<file path="src/rtl/alu_arbiter_if.sv">
// Requester-side channel of alu_arbiter: request handshake plus response handshake.
// The arbiter takes the slave modport; each requester takes the master modport.
interface alu_arbiter_if #(
  parameter int TAG_WIDTH = 4,
  parameter int CTL_WIDTH = 4
);
  logic                 req_valid;
  logic                 req_ready;
  logic [CTL_WIDTH-1:0] req_alu_ctl;
  logic [31:0]          req_op1;
  logic [31:0]          req_op2;
  logic [TAG_WIDTH-1:0] req_tag;

  logic                 rsp_valid;
  logic                 rsp_ready;
  logic [31:0]          rsp_result;
  logic                 rsp_branch_outcome;
  logic [TAG_WIDTH-1:0] rsp_tag;

  modport master (
    output req_valid, req_alu_ctl, req_op1, req_op2, req_tag, rsp_ready,
    input  req_ready, rsp_valid, rsp_result, rsp_branch_outcome, rsp_tag
  );

  modport slave (
    input  req_valid, req_alu_ctl, req_op1, req_op2, req_tag, rsp_ready,
    output req_ready, rsp_valid, rsp_result, rsp_branch_outcome, rsp_tag
  );
endinterface

</file>
<file path="src/rtl/alu_arbiter.sv">
// Two-requester round-robin arbiter feeding a shared combinational ALU through an
// issue/response pipeline. Optional grant counters enabled by macro ALU_ARB_STATS_EN.
module alu_arbiter #(
  parameter int TAG_WIDTH = 4,
  parameter int CTL_WIDTH = 4
) (
  input  logic                 clk,
  input  logic                 rst_n,
  alu_arbiter_if.slave         ch0,
  alu_arbiter_if.slave         ch1,
  output logic                 alu_valid,
  output logic [CTL_WIDTH-1:0] alu_ctl,
  output logic [31:0]          alu_op1,
  output logic [31:0]          alu_op2,
  input  logic                 alu_res_valid,
  input  logic [31:0]          alu_result,
  input  logic                 alu_branch_outcome,
  input  logic                 alu_done,
  output logic                 done_sticky,
  output logic [31:0]          grant_cnt0,
  output logic [31:0]          grant_cnt1
);

  typedef enum logic {OWNER0 = 1'b0, OWNER1 = 1'b1} owner_e;

  logic                 i_valid;
  owner_e               i_owner;
  logic [CTL_WIDTH-1:0] i_ctl;
  logic [31:0]          i_op1;
  logic [31:0]          i_op2;
  logic [TAG_WIDTH-1:0] i_tag;

  logic                 r_valid;
  owner_e               r_owner;
  logic [31:0]          r_result;
  logic                 r_outcome;
  logic [TAG_WIDTH-1:0] r_tag;

  owner_e               ptr;
  owner_e               grant_sel;
  logic                 owner_ready;
  logic                 r_adv;
  logic                 can_load;
  logic                 grant;
  logic [CTL_WIDTH-1:0] sel_ctl;
  logic [31:0]          sel_op1;
  logic [31:0]          sel_op2;
  logic [TAG_WIDTH-1:0] sel_tag;

  always_comb begin
    owner_ready = (r_owner == OWNER1) ? ch1.rsp_ready : ch0.rsp_ready;
    r_adv       = !r_valid || owner_ready;
    // I only ever advances together with R, so it can take a new op when empty or when R moves.
    can_load    = rst_n && !done_sticky && (!i_valid || r_adv);

    if (ch0.req_valid && ch1.req_valid) grant_sel = ptr;
    else if (ch1.req_valid)             grant_sel = OWNER1;
    else                                grant_sel = OWNER0;

    grant         = can_load && (ch0.req_valid || ch1.req_valid);
    ch0.req_ready = grant && (grant_sel == OWNER0);
    ch1.req_ready = grant && (grant_sel == OWNER1);

    sel_ctl = (grant_sel == OWNER1) ? ch1.req_alu_ctl : ch0.req_alu_ctl;
    sel_op1 = (grant_sel == OWNER1) ? ch1.req_op1     : ch0.req_op1;
    sel_op2 = (grant_sel == OWNER1) ? ch1.req_op2     : ch0.req_op2;
    sel_tag = (grant_sel == OWNER1) ? ch1.req_tag     : ch0.req_tag;
  end

  always_comb begin
    alu_valid = i_valid;
    alu_ctl   = i_ctl;
    alu_op1   = i_op1;
    alu_op2   = i_op2;

    ch0.rsp_valid          = r_valid && (r_owner == OWNER0);
    ch0.rsp_result         = r_result;
    ch0.rsp_branch_outcome = r_outcome;
    ch0.rsp_tag            = r_tag;
    ch1.rsp_valid          = r_valid && (r_owner == OWNER1);
    ch1.rsp_result         = r_result;
    ch1.rsp_branch_outcome = r_outcome;
    ch1.rsp_tag            = r_tag;
  end

  always_ff @(posedge clk) begin
    if (!rst_n) begin
      i_valid     <= 1'b0;
      r_valid     <= 1'b0;
      ptr         <= OWNER0;
      done_sticky <= 1'b0;
    end else begin
      if (i_valid && alu_done) done_sticky <= 1'b1;

      if (r_adv) begin
        r_valid   <= i_valid && alu_res_valid;
        r_owner   <= i_owner;
        r_result  <= alu_result;
        r_outcome <= alu_branch_outcome;
        r_tag     <= i_tag;
      end

      if (grant) begin
        i_valid <= 1'b1;
        i_owner <= grant_sel;
        i_ctl   <= sel_ctl;
        i_op1   <= sel_op1;
        i_op2   <= sel_op2;
        i_tag   <= sel_tag;
        ptr     <= (grant_sel == OWNER0) ? OWNER1 : OWNER0;
      end else if (r_adv) begin
        i_valid <= 1'b0;
      end
    end
  end

`ifdef ALU_ARB_STATS_EN
  always_ff @(posedge clk) begin
    if (!rst_n) begin
      grant_cnt0 <= '0;
      grant_cnt1 <= '0;
    end else begin
      if (ch0.req_ready) grant_cnt0 <= grant_cnt0 + 32'd1;
      if (ch1.req_ready) grant_cnt1 <= grant_cnt1 + 32'd1;
    end
  end
`else
  assign grant_cnt0 = '0;
  assign grant_cnt1 = '0;
`endif

endmodule

</file>
<file path="src/flat_wrapper.sv">
// flat-port wrapper written by rule: the top's interface ports become plain ports
module alu_arbiter_flat 
#(
  parameter int TAG_WIDTH = 4,
  parameter int CTL_WIDTH = 4
)
  (clk, rst_n, alu_valid, alu_ctl, alu_op1, alu_op2, alu_res_valid, alu_result, alu_branch_outcome, alu_done, done_sticky, grant_cnt0, grant_cnt1, ch0_req_valid, ch0_req_alu_ctl, ch0_req_op1, ch0_req_op2, ch0_req_tag, ch0_rsp_ready, ch0_req_ready, ch0_rsp_valid, ch0_rsp_result, ch0_rsp_branch_outcome, ch0_rsp_tag, ch1_req_valid, ch1_req_alu_ctl, ch1_req_op1, ch1_req_op2, ch1_req_tag, ch1_rsp_ready, ch1_req_ready, ch1_rsp_valid, ch1_rsp_result, ch1_rsp_branch_outcome, ch1_rsp_tag);
  alu_arbiter_if #(.TAG_WIDTH(TAG_WIDTH), .CTL_WIDTH(CTL_WIDTH)) ch0_i ();
  alu_arbiter_if #(.TAG_WIDTH(TAG_WIDTH), .CTL_WIDTH(CTL_WIDTH)) ch1_i ();
  input  logic clk;
  input  logic rst_n;
  output logic alu_valid;
  output logic [CTL_WIDTH-1:0] alu_ctl;
  output logic [31:0] alu_op1;
  output logic [31:0] alu_op2;
  input  logic alu_res_valid;
  input  logic [31:0] alu_result;
  input  logic alu_branch_outcome;
  input  logic alu_done;
  output logic done_sticky;
  output logic [31:0] grant_cnt0;
  output logic [31:0] grant_cnt1;
  input wire logic [$bits(ch0_i.req_valid)-1:0] ch0_req_valid;
  input wire logic [$bits(ch0_i.req_alu_ctl)-1:0] ch0_req_alu_ctl;
  input wire logic [$bits(ch0_i.req_op1)-1:0] ch0_req_op1;
  input wire logic [$bits(ch0_i.req_op2)-1:0] ch0_req_op2;
  input wire logic [$bits(ch0_i.req_tag)-1:0] ch0_req_tag;
  input wire logic [$bits(ch0_i.rsp_ready)-1:0] ch0_rsp_ready;
  output wire logic [$bits(ch0_i.req_ready)-1:0] ch0_req_ready;
  output wire logic [$bits(ch0_i.rsp_valid)-1:0] ch0_rsp_valid;
  output wire logic [$bits(ch0_i.rsp_result)-1:0] ch0_rsp_result;
  output wire logic [$bits(ch0_i.rsp_branch_outcome)-1:0] ch0_rsp_branch_outcome;
  output wire logic [$bits(ch0_i.rsp_tag)-1:0] ch0_rsp_tag;
  input wire logic [$bits(ch1_i.req_valid)-1:0] ch1_req_valid;
  input wire logic [$bits(ch1_i.req_alu_ctl)-1:0] ch1_req_alu_ctl;
  input wire logic [$bits(ch1_i.req_op1)-1:0] ch1_req_op1;
  input wire logic [$bits(ch1_i.req_op2)-1:0] ch1_req_op2;
  input wire logic [$bits(ch1_i.req_tag)-1:0] ch1_req_tag;
  input wire logic [$bits(ch1_i.rsp_ready)-1:0] ch1_rsp_ready;
  output wire logic [$bits(ch1_i.req_ready)-1:0] ch1_req_ready;
  output wire logic [$bits(ch1_i.rsp_valid)-1:0] ch1_rsp_valid;
  output wire logic [$bits(ch1_i.rsp_result)-1:0] ch1_rsp_result;
  output wire logic [$bits(ch1_i.rsp_branch_outcome)-1:0] ch1_rsp_branch_outcome;
  output wire logic [$bits(ch1_i.rsp_tag)-1:0] ch1_rsp_tag;
  assign ch0_i.req_valid = ch0_req_valid;
  assign ch0_i.req_alu_ctl = ch0_req_alu_ctl;
  assign ch0_i.req_op1 = ch0_req_op1;
  assign ch0_i.req_op2 = ch0_req_op2;
  assign ch0_i.req_tag = ch0_req_tag;
  assign ch0_i.rsp_ready = ch0_rsp_ready;
  assign ch0_req_ready = ch0_i.req_ready;
  assign ch0_rsp_valid = ch0_i.rsp_valid;
  assign ch0_rsp_result = ch0_i.rsp_result;
  assign ch0_rsp_branch_outcome = ch0_i.rsp_branch_outcome;
  assign ch0_rsp_tag = ch0_i.rsp_tag;
  assign ch1_i.req_valid = ch1_req_valid;
  assign ch1_i.req_alu_ctl = ch1_req_alu_ctl;
  assign ch1_i.req_op1 = ch1_req_op1;
  assign ch1_i.req_op2 = ch1_req_op2;
  assign ch1_i.req_tag = ch1_req_tag;
  assign ch1_i.rsp_ready = ch1_rsp_ready;
  assign ch1_req_ready = ch1_i.req_ready;
  assign ch1_rsp_valid = ch1_i.rsp_valid;
  assign ch1_rsp_result = ch1_i.rsp_result;
  assign ch1_rsp_branch_outcome = ch1_i.rsp_branch_outcome;
  assign ch1_rsp_tag = ch1_i.rsp_tag;
  alu_arbiter #(.TAG_WIDTH(TAG_WIDTH), .CTL_WIDTH(CTL_WIDTH)) u_core (.clk(clk), .rst_n(rst_n), .ch0(ch0_i), .ch1(ch1_i), .alu_valid(alu_valid), .alu_ctl(alu_ctl), .alu_op1(alu_op1), .alu_op2(alu_op2), .alu_res_valid(alu_res_valid), .alu_result(alu_result), .alu_branch_outcome(alu_branch_outcome), .alu_done(alu_done), .done_sticky(done_sticky), .grant_cnt0(grant_cnt0), .grant_cnt1(grant_cnt1));
endmodule
</file>
<file path="config.mk">
export PLATFORM = ihp-sg13g2
export DESIGN_NAME = alu_arbiter_flat
export DESIGN_NICKNAME = d
export VERILOG_FILES = /design/src/rtl/alu_arbiter_if.sv /design/src/rtl/alu_arbiter.sv /design/src/flat_wrapper.sv
export SDC_FILE = /design/constraint.sdc
export NUM_CORES = 1
export LEC_CHECK = 0
export ABC_AREA = 1
export BUFFER_PORTS_ARGS = -buffer_cell sg13g2_buf_2
export CORE_MARGIN = 20
export CORE_UTILIZATION = 49
export DETAILED_ROUTE_END_ITERATION = 8
export PLACE_DENSITY = 0.88
export SLEW_MARGIN = 10
export SYNTH_ARGS = -nofsm -noshare
export SYNTH_HDL_FRONTEND = slang
export SYNTH_SLANG_ARGS = --single-unit
</file>
<file path="constraint.sdc">
create_clock -name clk -period 2.3 [get_ports clk]
set_clock_uncertainty 0.05 [all_clocks]
set_input_delay 0.345 -clock clk [delete_from_list [all_inputs] [get_ports clk]]
set_output_delay 0.345 -clock clk [all_outputs]
set_load 0.01 [all_outputs]
</file>
==> summary.md, run 1 <==
| Metric | Value |
|---|---|
| Drt first pass iters | `4` |
| Yosys reg bits | `115` |
| Reg-to-reg critical path startpoint | `u_core.r_owner` |
| Total CTS buffers | `49` |
| Post-CTS Resized | `0` |
| Routed Antenna Nets | `0` |
| Worst vdd ir | `6270 uV` |
| Antenna cell count | `0` |
| Fin crit share | `72.8%` |
| Clock sinks | `115` |
| Int Pwr | `5.50 mW` |
| Metal4 wire length | `328 microns` |
| Yosys cell types | `19` |
| Final wirelength | `29,600 microns` |
| Crit-path cells | `inv_1 > nand3_1 > nand2_2 > nand2_2 > nand2_2 > buf_2 > nor2_1 > buf_2` |
| CP Launch Type | `register` |
| Std cell rows | `38` |
| Die area | `35,400 sq um` |
| Endpoints failing setup | `0` |
| Die X | `188 microns` |
| Wire length on Metal2 | `15,400 microns` |
| Max Slew Vio Count | `0` |
| Yosys warns | `1` |
| P per Cell Area | `443 nW/um^2` |
| Detailed-route via count | `5,406` |
| Tap cell count | `0` |
| Clock network fraction of total power | `41.8%` |
| IO Pins | `397` |
| Synth Instances | `692` |
| Total track usage | `11.0%` |
| Skew-Pair Late Insertion Delay | `360 ps` |
| DRC Markers | `0` |
| Max Freq | `597 MHz` |
| Final Hold Violating Endpoints | `0` |
| Clock Tree Buf Depth | `3` |
| Max-cap violations | `0` |
| Starting Density | `50.6%` |
| CP Max Fanout | `8` |
| Hold Crit Start | `alu_result[0]` |
| RSZ-0062 raised after global routing | `false` |
| First-pass GRT wire length | `42,900 microns` |
| Total congestion overflow | `0` |
| Layout Nets | `1,357` |
| Lkg Pwr | `488 nW` |
| Mapped cell area | `10,800 sq um` |
| Sw power | `1.40 mW` |
| Critical Path RT | `1900 ps` |
| Clk pin slew, worst setup/hold paths | `20 ps` |
| Hold crit path type | `input port to register` |
| H-tree depth | `5` |
| Combinational power share | `12.4%` |
| Global placer's final weighted congestion | `0.659` |
| Die Span Y | `188 microns` |
| Avg Vias per Cell | `4.57` |
| Post-synthesis area per instance | `15.5 sq um` |
| Placeable Area | `21,200 sq um` |
| CTS tree | `done` |
| CTS Root Cell | `buf_8` |
| Number of global-route vias before repair | `5,688` |
| Period minus WS final | `1670 ps` |
| Layout cell share with drive strength beyond 1 | `34.2%` |
| Setup TNS | `0 ps` |
| Worst hold slack | `111 ps` |
| Port Buffers | `332` |
| Slowest-stage cell, CP | `dfrbpq_1` |
| DP Wirelength | `24,600 microns` |
| Failing checks | `fanout limit` |
| CP most frequent cell | `nand2_2` |
| Worst path top cell family by delay | `simple AND/OR/NAND/NOR gates` |
| Initial antenna violation count | `0` |
| Switching Share | `20.3%` |
| Largest net degree at the start of global routing | `17` |
| Arrival time at the worst endpoint | `1280 ps` |
| Relative slew slack | `90.8%` |
| Postcts setup bufs | `0` |
| Setup Crit Path Kind | `register to output pin` |
| CP bufs+invs | `3` |
| Critical Path Max Stage Delay | `230 ps` |
| Initial drt markers | `180` |
| Critical path origin | `u_core.r_owner` |
| Post-CTS Hold Buffers | `0` |
| Sequential share of power | `45.8%` |
| Post-synthesis sequential area ratio | `52.4%` |
| Slew at the pin closest to its max-slew limit | `230 ps` |
| DR WL Metal3 | `13,800 microns` |
| Outcome | `finished with violations` |
| Synth-to-layout area growth | `45.0%` |
| Crit. End Element | `output pin` |
| Drt wl/cell | `25.0 microns` |
| Max-fanout violation count | `1` |
==> layout by cell type (no fill, tap or decap) <==
cell type,netlist,final
nor2b_1,74,74
nand2_2,14,14
tielo,1,64
buf_1,101,55
buf_16,6,16
inv_1,46,59
buf_8,10,33
dfrbpq_1,115,115
a21oi_1,76,76
nor2_1,3,3
nand2_1,104,104
nand3_1,3,3
buf_2,19,339
a21oi_2,1,1
inv_2,1,1
nor3_2,1,1
tiehi,1,115
o21ai_1,110,110
==> layer usage <==
metal / track usage [%] / vias to the layer above / share of wire [%]
Metal1: - / 3003 / -
Metal4: 0.101 / 0 / 1.1
Metal5: 0 / - / 0
Metal2: 26.3 / 2345 / 52
Metal3: 18.3 / 58 / 47
==> synthesized netlist by cell type <==
library cell | count | area, sq um
tielo | 1 | 7.26
o21ai_1 | 110 | 998
nand2_1 | 104 | 755
inv_2 | 1 | 7.26
dfrbpq_1 | 115 | 5630
nor3_2 | 1 | 16.3
buf_2 | 19 | 172
tiehi | 1 | 7.26
inv_1 | 46 | 250
nand2_2 | 14 | 152
a21oi_1 | 76 | 689
buf_16 | 6 | 272
nor2_1 | 3 | 21.8
buf_1 | 101 | 733
buf_8 | 10 | 236
buf_4 | 6 | 87.1
nor2b_1 | 74 | 671
a21oi_2 | 1 | 14.5
nand3_1 | 3 | 27.2
==> cell families after synthesis <==
group	Yosys count	synth area share, %
AO/OA/AOI/OAI	187	15.8
flip-flops	115	52.4
buffers and inverters	189	16.4
other	2	0.135
AND/OR/NAND/NOR	199	15.3
==> cell type report <==
type | count | area (sq um)
inverters | 47 | 258
fillers | 920 | 5650
repair buffers | 394 | 3470
clock inverters | 13 | 70.8
tie cells | 179 | 1300
multi-input cells | 386 | 3350
clock buffers | 49 | 1500
flip-flops and latches | 115 | 5630
==> registers in the layout (all words and copies together), names as in the netlist, 4 cells and up <==
name and cells:
u_core.ch0.rsp_tag 4, u_core.alu_op2 32, u_core.i_tag 4, u_core.ch0.rsp_result 32
u_core.alu_op1 32, u_core.alu_ctl 4
==> worst paths after layout <==
path	to	slack [ps]	cells after the start
setup / recovery	ch0_req_ready	630	8
hold / removal	u_core.ch0.rsp_result[0]	110	3
setup reg to reg	u_core.alu_op2[1]	900	9
hold reg to reg	u_core.alu_op1[22]	240	2
==> stage by stage <==
step                util, %  setup WS (ps)  total power, mW  instance area (sq um)  std cells
detailed placement     66.0            718             4.02                  14000       1121
CTS                    73.4            578             6.93                  15600       1183
floorplan                 -           1070             3.64                  12000        869
finish                 73.4            625             6.90                  15600       1183
global placement       66.0            776             3.99                  14000       1121
global route           73.4            477             7.15                  15600       1183
==> power groups by stage <==
stage | clock, mW | sequential, mW | combinational, mW
CTS | 2.91 | 3.16 | 0.852
global route | 3.02 | 3.18 | 0.946
detailed placement | 0 | 3.18 | 0.844
floorplan | 0 | 3.20 | 0.433
finish | 2.88 | 3.16 | 0.859
global placement | 0 | 3.17 | 0.824
==> worst min-delay path, cell delays in order <==
cell	delay (ps)
buf_2	60
inv_1	30
o21ai_1	50
No activity file was read; power rests on OpenSTA's default activity.
==> run 2, diff against run 1 <==
- ABC_AREA: 1 -> 0
- CORE_UTILIZATION: 49 -> 41
- PLACE_DENSITY: 0.88 -> 0.79
- clock period: 2.3 -> 1.42 ns (I/O delays scaled with it)
==> run 2 against run 1 <==
The run still ends with fanout limit unresolved; cell count is 17% lower; wire length fell by 4.6%; register-to-register slack worse by 740 ps.
==> summary.md, run 2 <==
| Metric | Value |
|---|---|
| Outcome | `finished with violations` |
| Failing checks | `fanout limit` |
| Antenna cell count | `0 (unchanged)` |
| Synth cell count leaders | `183 x mux2_1, 115 x dfrbpq_1, 102 x buf_1, 9 x buf_8, 6 x buf_2` |
| Yosys cell types | `21 (+2)` |
| Yosys warns | `1 (unchanged)` |
| Die X | `199 microns (+5.8%)` |
| Number of global-route vias before repair | `4,896 (-14%)` |
| Avg Vias per Cell | `4.44 (-2.9%)` |
| DRC Markers | `0 (unchanged)` |
| Final wirelength | `28,200 microns (-4.6%)` |
| Setup Crit Path Kind | `register to output pin` |
| Cell with the most instances after synthesis | `mux2_1` |
| Global placer's final weighted congestion | `0.610 (-7.3%)` |
| Routed Antenna Nets | `0 (unchanged)` |
| Synth-to-layout area growth | `56.2%` |
| Initial antenna violation count | `0 (unchanged)` |
| Switching Share | `19.5% (-0.79 points)` |
| Slew at the pin closest to its max-slew limit | `193 ps (-37.4 ps)` |
| Layout Nets | `1,151 (-15%)` |
| Std cell rows | `41 (+7.9%)` |
| Placed Area | `14,000 sq um (-0.38%)` |
| Wire length on Metal2 | `17,100 microns (+11%)` |
| DP Wirelength | `22,600 microns (-7.8%)` |
| Total CTS buffers | `49 (unchanged)` |
| Drt first pass iters | `4 (unchanged)` |
| Worst vdd ir | `6320 uV (+0.78%)` |
| Metal4 wire length | `161 microns (-51%)` |
| Total track usage | `9.23% (-1.7 points)` |
| Starting Density | `42.2% (-8.4 points)` |
| Arrival time at the worst endpoint | `1100 ps (-180 ps)` |
| H-tree depth | `5 (unchanged)` |
| Initial drt markers | `161 (-11%)` |
| P per Cell Area | `731 nW/um^2 (+65%)` |
| Skew-Pair Late Insertion Delay | `360 ps (about the same)` |
| Largest net degree at the start of global routing | `17 (unchanged)` |
| First-pass GRT wire length | `39,200 microns (-8.5%)` |
| Endpoints failing setup | `0 (unchanged)` |
| Placed insts | `873 (-22%)` |
| Hold crit path type | `input port to register` |
| Clock sinks | `115 (unchanged)` |
| Crit. End Element | `output pin` |
| Mapped cell area | `10,400 sq um (-3.6%)` |
| Final Hold Violating Endpoints | `0 (unchanged)` |
| Max Freq | `735 MHz` |
| Period minus WS final | `1360 ps` |
| Max Slew Vio Count | `0 (unchanged)` |
| Lkg Pwr | `677 nW (+39%)` |
| Placeable Area | `24,500 sq um (+16%)` |
| Multi-input gate area | `3530 sq um (+5.5%)` |
| FF+latch area | `5640 sq um (about the same)` |
| Layout cell share with drive strength beyond 1 | `41.6% (+7.3 points)` |
| Place WS | `-24.6 ps (-742 ps)` |
| Total congestion overflow | `0 (unchanged)` |
| Critical Path RT | `1160 ps (-740 ps)` |
| Post-route cell area | `16,200 sq um (+3.9%)` |
| Max-fanout violation count | `1 (unchanged)` |
| Drt wl/cell | `28.9 microns (+16%)` |
| Sw power | `2.31 mW (+65%)` |
| Post-synthesis sequential area ratio | `54.4% (+2.0 points)` |
| Sequential share of power | `44.9% (-0.9 points)` |
| IO Pins | `397 (unchanged)` |
| Dominant cell type by area after synthesis | `dfrbpq_1` |
| Top cells by area, synth | `dfrbpq_1 54%, mux2_1 32%, buf_1 7.1%, buf_8 2.0%, buf_16 1.3%` |
| Commonest non-fill, non-tap cell in the layout | `buf_2` |
| Synth Instances | `447 (-35%)` |
| Detailed-route via count | `4,337 (-20%)` |
| Max-cap violations | `0 (unchanged)` |
| Yosys reg bits | `115 (unchanged)` |
| Util after Layout | `65.9% (-7.5 points)` |
| Tap cell count | `0 (unchanged)` |
| Non-Filler Instances | `977 (-17%)` |
| Post-synthesis area per instance | `23.2 sq um (+49%)` |
| Die Span Y | `199 microns (+5.8%)` |
| Die area | `39,600 sq um (+12%)` |
| DR WL Metal3 | `11,000 microns (-21%)` |
| Relative slew slack | `92.3% (+1.5 points)` |
| Clock Tree Buf Depth | `3 (unchanged)` |
| CTS tree | `done` |
| Most frequent cells in the layout | `340 x buf_2, 183 x mux2_1, 115 x tiehi` |
| Fill cells | `1,147 (+25%)` |
| RSZ-0062 raised after global routing | `true` |
| Int Pwr | `9.53 mW (+73%)` |
| CP Max Fanout | `5 (-3)` |
| Clock network fraction of total power | `39.3% (-2.5 points)` |
| PnR worst setup slack | `58.8 ps (-567 ps)` |
| Port Buffers | `332 (unchanged)` |
| CP Launch Type | `register` |
| Post-synth top flop | `dfrbpq_1` |
| Fin crit share | `95.9%` |
| Clk pin slew, worst setup/hold paths | `20 ps (about the same)` |
| Top sig layer | `Metal4` |
| CTS Root Cell | `buf_8` |
| Synth top area share | `54.4% (+2.0 points)` |
| Combinational power share | `15.8% (+3.4 points)` |
run 2: changes by cell type after synthesis, moves of 13 or more:
| cell | before | now |
|---|---|---|
| nand2_2 | 14 | 0 |
| mux2_1 | 0 | 183 |
| nand2_1 | 104 | 5 |
| buf_2 | 19 | 6 |
| nor2b_1 | 74 | 2 |
| inv_1 | 46 | 2 |
| a21oi_1 | 76 | 3 |
| o21ai_1 | 110 | 2 |
run 2: metal layers:
metal   GRT usage, %  up-vias
Metal5             0        -
Metal4             0        0
Metal3          13.1       27
Metal2          25.3     1893
Metal1             -     2417
run 2: kinds of logic after synthesis:
kind of cell	after synthesis	synth area share (%)
muxes	183	32.0
buffers and inverters	125	11.6
DFF	115	54.4
and+or+nand+nor	16	1.35
AOI/OAI and AO/OA	6	0.560
other	2	0.140
run 2: worst paths after layout:
path	startpoint	endpoint	slack [ps]	cells after the start
max	u_core.r_owner	ch0_req_ready	60	6
min	rst_n	u_core.ptr	20	3
max reg2reg	u_core.r_owner	u_core.alu_op2[14]	160	7
min reg2reg	u_core.ptr	u_core.ptr	250	2
run 2: cell type report:
type / instances / area share (%)
repair buffers: 414 / 25.6
tie cells: 179 / 8.03
inverters: 2 / 0.0672
multi-input cells: 205 / 21.8
clock buffers: 49 / 9.29
clock inverters: 13 / 0.437
flip-flops and latches: 115 / 34.8
run 2: timing repair:
action / in CTS / in global routing
hold buffers: 36 / 0
setup buffers: 1 / 5
gates resized for setup: 4 / 1
setup endpoints to repair: 2 / 2
pin swaps: 3 / 2
endpoints found under the hold margin: 36 / 0
run 2: power by group through the flow:
stage	combinational, mW	sequential, mW	clock [mW]
2_1_floorplan	0.885	5.40	0
3_3_place_gp	1.75	5.33	0
3_5_place_dp	1.77	5.35	0
4_1_cts	1.85	5.33	4.71
5_1_grt	2.00	5.37	4.89
6_report	1.87	5.32	4.65
run 2: through the flow:
stage	TNS (ps)	hold slack (ps)	total power, mW
2_1_floorplan	0	228	6.29
3_3_place_gp	-75.8	243	7.08
3_5_place_dp	-157	247	7.12
4_1_cts	-21.0	0.574	11.9
5_1_grt	-39.2	18.9	12.3
6_report	0	15.9	11.8
run 2: worst max-delay path, stage by stage (launching register included):
cell	delay, ps
dfrbpq_2	190
mux2_1	170
nor2_2	70
nor2_2	60
buf_8	90
and2_1	70
buf_2	80
==> run 3, diff against run 2 <==
- MAX_ROUTING_LAYER: not set -> Metal4
==> run 3 against run 2 <==
Sequential power barely moved; wire length shrank 0.16%; the flow still finishes with violations (fanout limit); worst setup slack got worse by 0.57 ps.
==> summary.md, run 3 (synthesized netlist as in run 2, its figures left out) <==
| Metric | Value |
|---|---|
| Avg Vias per Cell | `4.46 (+0.37%)` |
| Clock sinks | `115 (unchanged)` |
| Switching Share | `19.5% (-0.044 points)` |
| Total CTS buffers | `49 (unchanged)` |
| Slowest-stage cell, CP | `dfrbpq_2` |
| Crit-path cells | `mux2_1 > nor2_2 > nor2_2 > buf_8 > and2_1 > buf_2` |
| Layout cell share with drive strength beyond 1 | `41.6% (unchanged)` |
| Skew-Pair Late Insertion Delay | `360 ps (about the same)` |
| Relative slew slack | `92.3% (about the same)` |
| Synth-to-layout area growth | `56.2% (unchanged)` |
| Drt first pass iters | `4 (unchanged)` |
| Die area | `39,600 sq um (unchanged)` |
| Arrival time at the worst endpoint | `1100 ps (about the same)` |
| CP endpoint | `ch0_req_ready` |
| Worst path top cell family by delay | `simple AND/OR/NAND/NOR gates` |
| Fin crit share | `95.9% (about the same)` |
| Global placer's final weighted congestion | `0.771 (+26%)` |
| Clock Tree Buf Depth | `3 (unchanged)` |
| Lkg Pwr | `677 nW (unchanged)` |
| Critical Path RT | `1160 ps (about the same)` |
| Total congestion overflow | `0 (unchanged)` |
| Starting Density | `42.2% (unchanged)` |
| Setup TNS | `0 ps (unchanged)` |
| Int Pwr | `9.53 mW (about the same)` |
| DP Wirelength | `22,600 microns (unchanged)` |
| Period minus WS final | `1360 ps (+0.566 ps)` |
| CP bufs+invs | `2 (unchanged)` |
| Critical path origin | `u_core.r_owner` |
| RR Endpoint | `u_core.alu_op2[14]` |
| Sw power | `2.30 mW (-0.28%)` |
| Critical Path Max Stage Delay | `190 ps (about the same)` |
| CP Launch Type | `register` |
| Setup Crit Path Kind | `register to output pin` |
| Initial drt markers | `158 (-1.9%)` |
| Commonest non-fill, non-tap cell in the layout | `buf_2` |
| Std cell rows | `41 (unchanged)` |
| Placeable Area | `24,500 sq um (unchanged)` |
| Place WS | `-24.6 ps (unchanged)` |
| Non-Filler Instances | `977 (unchanged)` |
| First-pass GRT wire length | `39,400 microns (+0.37%)` |
| Total track usage | `12.8% (+3.6 points)` |
| Clk pin slew, worst setup/hold paths | `20 ps (about the same)` |
| Failing checks | `fanout limit` |
| Die Span Y | `199 microns (unchanged)` |
| Crit. End Element | `output pin` |
| Outcome | `finished with violations` |
| Final wirelength | `28,200 microns (-0.16%)` |
| Setup slack, reg-to-reg | `160 ps (about the same)` |
| Layout Nets | `1,151 (unchanged)` |
| Post-route cell area | `16,200 sq um (unchanged)` |
| IO Pins | `397 (unchanged)` |
| DR WL Metal3 | `11,000 microns (+0.25%)` |
| Max Slew Vio Count | `0 (unchanged)` |
| Number of global-route vias before repair | `4,910 (+0.29%)` |
| Max-fanout violation count | `1 (unchanged)` |
| Clock network fraction of total power | `39.3% (about the same)` |
| CP Max Fanout | `5 (unchanged)` |
| Placed insts | `873 (unchanged)` |
| Placed Area | `14,000 sq um (unchanged)` |
| CP most frequent cell | `nor2_2` |
| FF-to-FF path depth | `7 (unchanged)` |
| Endpoints failing setup | `0 (unchanged)` |
| Crit path depth | `6 (unchanged)` |
| Antenna cell count | `0 (unchanged)` |
| Max-cap violations | `0 (unchanged)` |
| Most frequent cells in the layout | `340 x buf_2, 183 x mux2_1, 115 x tiehi` |
| RSZ-0062 raised after global routing | `true` |
| Routed Antenna Nets | `0 (unchanged)` |
| PnR worst setup slack | `58.2 ps (-0.566 ps)` |
| Hold crit path type | `input port to register` |
| Final Hold Violating Endpoints | `0 (unchanged)` |
| Combinational power share | `15.8% (about the same)` |
| Sequential share of power | `44.9% (about the same)` |
| Detailed-route via count | `4,353 (+0.37%)` |
| Die X | `199 microns (unchanged)` |
| Slew at the pin closest to its max-slew limit | `194 ps (+0.838 ps)` |
| Wire length on Metal2 | `16,900 microns (-0.99%)` |
| Port Buffers | `332 (unchanged)` |
| Tap cell count | `0 (unchanged)` |
| Reg-to-reg critical path startpoint | `u_core.r_owner` |
| Drt wl/cell | `28.8 microns (-0.16%)` |
| DRC Markers | `0 (unchanged)` |
| Max Freq | `734 MHz (about the same)` |
| Largest net degree at the start of global routing | `17 (unchanged)` |
| CTS tree | `done` |
| Worst vdd ir | `6310 uV (-0.15%)` |
| H-tree depth | `5 (unchanged)` |
| Metal4 wire length | `258 microns (+60%)` |
| Initial antenna violation count | `0 (unchanged)` |
| Final Power | `11.8 mW (about the same)` |
| P per Cell Area | `731 nW/um^2 (about the same)` |
| CTS Root Cell | `buf_8` |
[run 3: worst min path at each step]
stage,start,to,slack (ps),cells after the start
final,rst_n,u_core.ptr,10,3
after global routing,rst_n,u_core.ptr,20,3
after CTS,rst_n,u_core.ptr,0.6,3
after detailed placement,u_core.ptr,u_core.ptr,250,2
after global placement,u_core.ptr,u_core.ptr,240,2
after floorplan,u_core.ptr,u_core.ptr,230,2
[run 3: layout make-up]
cell class | instances | area [sq um]
fill | 1147 | 8360
sequential | 115 | 5640
timing repair buffer | 414 | 4140
multi-input combinational | 205 | 3530
clock buffer | 49 | 1500
tie | 179 | 1300
clock inverter | 13 | 70.8
inverter | 2 | 10.9
[run 3: metrics by stage]
| stage | util, % | hold slack, ps |
|---|---|---|
| after floorplan | - | 228 |
| after global placement | 56.9 | 243 |
| after detailed placement | 56.9 | 247 |
| after CTS | 65.8 | 0.574 |
| after global routing | 65.9 | 18.1 |
| final | 65.9 | 13.7 |
[run 3: worst reg2reg max path, stage delays in order (launching register included)]
cell and delay [ps]:
dfrbpq_2 190, mux2_1 150, nor2_2 40, nor2_2 90, buf_1 130, buf_16 100
buf_1 180, mux2_1 210
[run 3: power groups by stage]
| stage | clock network [mW] | registers (mW) | logic, mW |
|---|---|---|---|
| after floorplan | 0 | 5.40 | 0.885 |
| after global placement | 0 | 5.33 | 1.75 |
| after detailed placement | 0 | 5.35 | 1.77 |
| after CTS | 4.71 | 5.33 | 1.85 |
| after global routing | 4.89 | 5.37 | 2.00 |
| final | 4.65 | 5.32 | 1.86 |
[run 3: layer usage]
| layer | GRT usage [%] | vias up | share of wire, % |
|---|---|---|---|
| Metal2 | 25.3 | 1897 | 60 |
| Metal5 | - | - | 0 |
| Metal1 | - | 2417 | - |
| Metal3 | 13.1 | 39 | 39 |
| Metal4 | 0 | 0 | 0.92 |
[run 3: repair_timing]
action,4_1_cts,5_1_grt
endpoints found under the hold margin,36,0
resized for setup,4,1
hold buffers,36,0
endpoints found under the setup margin,2,2
setup buffers,1,5
pin swaps,3,2
